## config.mk

```make
export PLATFORM = ihp-sg13g2
export DESIGN_NAME = mem_port_arbiter
export DESIGN_NICKNAME = d
export VERILOG_FILES = /design/src/rtl/mem_arb_pkg.sv /design/src/rtl/mem_arb_pick.sv /design/src/rtl/mem_port_arbiter.sv
export SDC_FILE = /design/constraint.sdc
export NUM_CORES = 1
export LEC_CHECK = 0
export BUFFER_PORTS_ARGS = -buffer_cell sg13g2_buf_2
export CORE_UTILIZATION = 44
export DETAILED_ROUTE_END_ITERATION = 12
export PLACE_DENSITY = 0.72
export SLEW_MARGIN = 20
export SYNTH_ARGS = -nofsm -noshare
export SYNTH_HDL_FRONTEND = slang
export SYNTH_SLANG_ARGS = --single-unit
```

## constraint.sdc

```tcl
create_clock -name clk -period 2.6 [get_ports clk]
set_input_delay 0.52 -clock clk [delete_from_list [all_inputs] [get_ports clk]]
set_output_delay 0.52 -clock clk [all_outputs]
set_load 0.1 [all_outputs]
```

## src/rtl/mem_arb_pkg.sv

```systemverilog
// Shared types and constants for the two-port memory arbiter.
// The state encoding is fixed: IDLE=0, BUSY=1, RESP=2. Code 3 falls back to IDLE.
package mem_arb_pkg;

    localparam int   DATA_W = 32;
    localparam logic REQ_IF = 1'b0;
    localparam logic REQ_LS = 1'b1;

    typedef enum logic [1:0] {
        IDLE = 2'd0,
        BUSY = 2'd1,
        RESP = 2'd2
    } arb_state_t;

endpackage

```

## src/rtl/mem_arb_pick.sv

```systemverilog
// Two-way round-robin pick: with both requesting, the one not served last wins.
// Purely combinational.
module mem_arb_pick
    import mem_arb_pkg::*;
(
    input  logic req0,
    input  logic req1,
    input  logic last,
    output logic grant_valid,
    output logic grant_id
);

    always_comb begin
        grant_valid = req0 | req1;
        if (req0 && req1)
            grant_id = ~last;
        else if (req1)
            grant_id = REQ_LS;
        else
            grant_id = REQ_IF;
    end

endmodule

```

## src/rtl/mem_port_arbiter.sv

```systemverilog
// Shares one memory port between instruction fetch (0) and load/store (1).
// Every output is a register, so no input reaches an output combinationally.
//
//  state | meaning
//  IDLE  | waiting for a request; arbitrate and latch payload on grant
//  BUSY  | mem_req high, waiting for mem_ack or watchdog expiry
//  RESP  | one-cycle ack (and err on timeout) to the owner
module mem_port_arbiter
    import mem_arb_pkg::*;
#(
    parameter int TIMEOUT = 255,
    parameter int CNT_W   = 8
) (
    input  logic              clk,
    input  logic              rst,
    input  logic              req0,
    input  logic              req1,
    input  logic [DATA_W-1:0] addr0,
    input  logic [DATA_W-1:0] addr1,
    input  logic              we0,
    input  logic              we1,
    input  logic [DATA_W-1:0] wdata0,
    input  logic [DATA_W-1:0] wdata1,
    output logic              ack0,
    output logic              ack1,
    output logic              err0,
    output logic              err1,
    output logic [DATA_W-1:0] rdata,
    output logic              sel,
    output logic              mem_req,
    output logic [DATA_W-1:0] mem_addr,
    output logic              mem_we,
    output logic [DATA_W-1:0] mem_wdata,
    input  logic [DATA_W-1:0] mem_rdata,
    input  logic              mem_ack
);

    localparam logic [CNT_W-1:0] WD_LAST = CNT_W'((TIMEOUT > 0) ? TIMEOUT - 1 : 0);

    arb_state_t        state_q, state_nx;
    logic              last_q, last_nx;
    logic              sel_nx, mem_req_nx, mem_we_nx;
    logic [DATA_W-1:0] mem_addr_nx, mem_wdata_nx, rdata_nx;
    logic              ack0_nx, ack1_nx, err0_nx, err1_nx;
    logic [CNT_W-1:0]  wd_q, wd_nx;
    logic              grant_valid, grant_id, timeout_hit;

    mem_arb_pick u_pick (
        .req0        (req0),
        .req1        (req1),
        .last        (last_q),
        .grant_valid (grant_valid),
        .grant_id    (grant_id)
    );

    assign timeout_hit = (TIMEOUT != 0) && (wd_q == WD_LAST);

    always_comb begin
        state_nx     = state_q;
        last_nx      = last_q;
        sel_nx       = sel;
        mem_req_nx   = 1'b0;
        mem_addr_nx  = mem_addr;
        mem_we_nx    = mem_we;
        mem_wdata_nx = mem_wdata;
        rdata_nx     = rdata;
        wd_nx        = wd_q;
        ack0_nx      = 1'b0;
        ack1_nx      = 1'b0;
        err0_nx      = 1'b0;
        err1_nx      = 1'b0;
        case (state_q)
            IDLE: begin
                if (grant_valid) begin
                    sel_nx       = grant_id;
                    last_nx      = grant_id;
                    mem_addr_nx  = (grant_id == REQ_LS) ? addr1  : addr0;
                    mem_we_nx    = (grant_id == REQ_LS) ? we1    : we0;
                    mem_wdata_nx = (grant_id == REQ_LS) ? wdata1 : wdata0;
                    wd_nx        = '0;
                    mem_req_nx   = 1'b1;
                    state_nx     = BUSY;
                end
            end
            BUSY: begin
                // An ack arriving in the watchdog's last cycle still counts as success.
                if (mem_ack) begin
                    rdata_nx = mem_rdata;
                    ack0_nx  = (sel == REQ_IF);
                    ack1_nx  = (sel == REQ_LS);
                    state_nx = RESP;
                end else if (timeout_hit) begin
                    rdata_nx = '0;
                    ack0_nx  = (sel == REQ_IF);
                    ack1_nx  = (sel == REQ_LS);
                    err0_nx  = (sel == REQ_IF);
                    err1_nx  = (sel == REQ_LS);
                    state_nx = RESP;
                end else begin
                    wd_nx      = wd_q + CNT_W'(1);
                    mem_req_nx = 1'b1;
                end
            end
            RESP: begin
                state_nx = IDLE;
            end
            default: begin
                state_nx = IDLE;
            end
        endcase
    end

    always_ff @(posedge clk) begin
        if (rst) begin
            state_q   <= IDLE;
            last_q    <= REQ_IF;
            sel       <= REQ_IF;
            mem_req   <= 1'b0;
            mem_addr  <= '0;
            mem_we    <= 1'b0;
            mem_wdata <= '0;
            rdata     <= '0;
            wd_q      <= '0;
            ack0      <= 1'b0;
            ack1      <= 1'b0;
            err0      <= 1'b0;
            err1      <= 1'b0;
        end else begin
            state_q   <= state_nx;
            last_q    <= last_nx;
            sel       <= sel_nx;
            mem_req   <= mem_req_nx;
            mem_addr  <= mem_addr_nx;
            mem_we    <= mem_we_nx;
            mem_wdata <= mem_wdata_nx;
            rdata     <= rdata_nx;
            wd_q      <= wd_nx;
            ack0      <= ack0_nx;
            ack1      <= ack1_nx;
            err0      <= err0_nx;
            err1      <= err1_nx;
        end
    end

endmodule
```

==> qor.csv <==
metric;value;unit
status;complete, but fails checks;
failed_checks;fanout limit;
place_area;14200;um^2
hp-class;flop to flop;
metal4_length;531;um
htree_levels;5;
cp-start-kind;flop;
finalClockSkew;0.00519;ns
finalHoldViolCount;0;
seq_area;5540;um^2
switching_share;24.6;%
postCtsHoldBufs;0;
grt_pass1_vias;6443;
leakage;625;nW
synthesis.instances;730;
yosysUniqueCellTypes;31;
post-route-min-period;1.68;ns
wl_per_cell;22.9;um
cts_setup_buffers;0;
finalMaxSlewViolations;0;
die_w;193;um
setup_viol;0;
clk_latency;0.36;ns
vias_per_cell;5.18;
avgSynthCellArea;15.1;um^2
cts_made_buffers;49;
dp_hpwl;22300;um
cts_num_sinks;113;
drc_errors;0;
drive_gt1_share;27.1;%
rsz0062_at_grt;no;
clock-root-buffer;buf_8;
grt_start_max_net_pins;17;
synth_warnings;1;
fin_setup_tns;0;ns
ant_nets;0;
worst_pin_slew;0.345;ns
first_pass_iters;4;
relSlewSlack;86.2;%
route.metal3.wl;13300;um
vdd_ir_drop_max;4.84;mV
cts_resized;0;
top_layer;Metal4;
layout_common_cells;buf_2, nor3_1, dfrbpq_1, tiehi, inv_1;
clk_path_buf_depth;3;
area_growth;43.7;%
globalplace.congestion;0.562;
period_share;64.7;%
vias;6187;
place.port_buffers;269;
fp.coreArea;24400;um^2
antenna_found_initial;0;
drtIter0Drc;290;
cts_tree;done;
fin_util;64.8;%
ys_seq_area_share;50.3;%
diodes;0;
wl_metal2;13600;um
fin_area;15800;um^2
pin_count;270;
final_common_cell;buf_2;
nWellTaps;0;
arrival;1.91;ns
power.switching;0.00151;W
fin_nets;1348;
synth_area;11000;um^2
grt_pass1_wl;41500;um
power;0.00615;W
cellPowerDensity;389;nW/um^2
ys_ff_latch;113;
path_clk_slew;0.02;ns
hold_ws;0.289;ns
power_frac_comb;16.8;%
drv_cap;0;
power.internal;0.00463;W
seqPwrFrac;42.0;%
fmax;594;MHz
crit_fanout;8;
nFillCells;1356;
p_clk_share;41.2;%
rows;41;
start_util;45.1;%
drv_fanout;1;
critPathKind;flop to flop;
critPathRequiredTime;2.83;ns
grt.total_usage;9.69;%
multiInputGateArea;4430;um^2
wl;27400;um
grt-ovfl-total;0;
dieArea;37300;um^2
cp-end-kind;flop;
die_y;193;um
==> kinds of logic (layout without fill, tap and decap cells) <==
group | Yosys count | count (layout) | share of synthesized area, %
flops | 113 | 113 | 50.3
buf+inv | 136 | 488 | 9.34
other cells | 1 | 113 | 0.0660
xor+xnor | 3 | 3 | 0.396
compound gates | 109 | 109 | 9.21
simple gates | 368 | 368 | 30.6
==> cell usage after synthesis <==
master	n	area, um^2
a21oi_1	70	635
nand3_1	3	27.2
and2_1	6	54.4
buf_8	5	118
nor2b_1	1	9.07
nor4_1	2	21.8
tiehi	1	7.26
nor3_1	134	1220
buf_1	39	283
or3_1	1	12.7
a21o_1	2	25.4
buf_4	9	131
dfrbpq_1	113	5540
nor4_2	1	21.8
nor3_2	1	16.3
nand2b_1	1	9.07
nor2_1	72	523
a21oi_2	1	14.5
or2_1	2	18.1
xnor2_1	3	43.5
nand2_1	70	508
nand2_2	1	10.9
and4_1	1	14.5
nand4_1	4	43.5
nand3b_1	2	25.4
and3_1	65	826
o21ai_1	34	308
nor2b_2	1	12.7
a221oi_1	2	29.0
inv_1	71	386
buf_2	12	109
==> state kept, by name, indices dropped and copies added (netlist names) <==
signal / flops
mem_we: 1
rdata: 32
err1: 1
mem_addr: 32
state_q: 2
last_q: 1
err0: 1
mem_req: 1
ack1: 1
mem_wdata: 32
ack0: 1
wd_q: 8
==> final cells by class <==
| class | count | area share (%) |
|---|---|---|
| clock buffers | 49 | 9.52 |
| repair buffers | 353 | 19.3 |
| flip-flops and latches | 113 | 35.0 |
| tie cells | 113 | 5.19 |
| multi-input cells | 480 | 28.0 |
| clock inverters | 15 | 0.517 |
| inverters | 71 | 2.45 |
==> per-stage QoR <==
step                      worst slack (ns)  std cells
after floorplan                       1.31        842
after global placement               0.891       1130
after detailed placement             0.836       1130
after CTS                            0.933       1194
after global routing                 0.776       1194
final                                0.917       1194
==> critical path, cell delays in order (launching register included) <==
cell      delay (ns)
dfrbpq_1        0.21
nand4_1         0.17
nand3b_1        0.36
a21oi_2         0.26
buf_1           0.22
buf_1           0.22
o21ai_1         0.11
==> power groups by stage <==
stage | Combinational (W) | Clock [W] | Sequential (W)
2_1_floorplan | 0.000304 | 0 | 0.00305
3_3_place_gp | 0.00103 | 0 | 0.00259
3_5_place_dp | 0.00103 | 0 | 0.00260
4_1_cts | 0.00103 | 0.00257 | 0.00258
5_1_grt | 0.00110 | 0.00266 | 0.00259
6_report | 0.00103 | 0.00253 | 0.00258
==> layer usage <==
| layer | vias to the layer above | global-route usage, % |
|---|---|---|
| Metal1 | 3328 | - |
| Metal2 | 2768 | 22.5 |
| Metal3 | 91 | 16.5 |
| Metal4 | 0 | 0.347 |
| Metal5 | - | 0 |
==> worst paths after layout <==
| kind | from | end | slack (ns) | depth (start not counted) |
|---|---|---|---|---|
| max | wd_q[5] | rdata[5] | 0.92 | 6 |
| min | rdata[2] | rdata[2] | 0.29 | 2 |
| max reg2reg | wd_q[5] | rdata[5] | 0.92 | 6 |
| min reg2reg | rdata[2] | rdata[2] | 0.29 | 2 |
(Power assumes the default switching activity.)
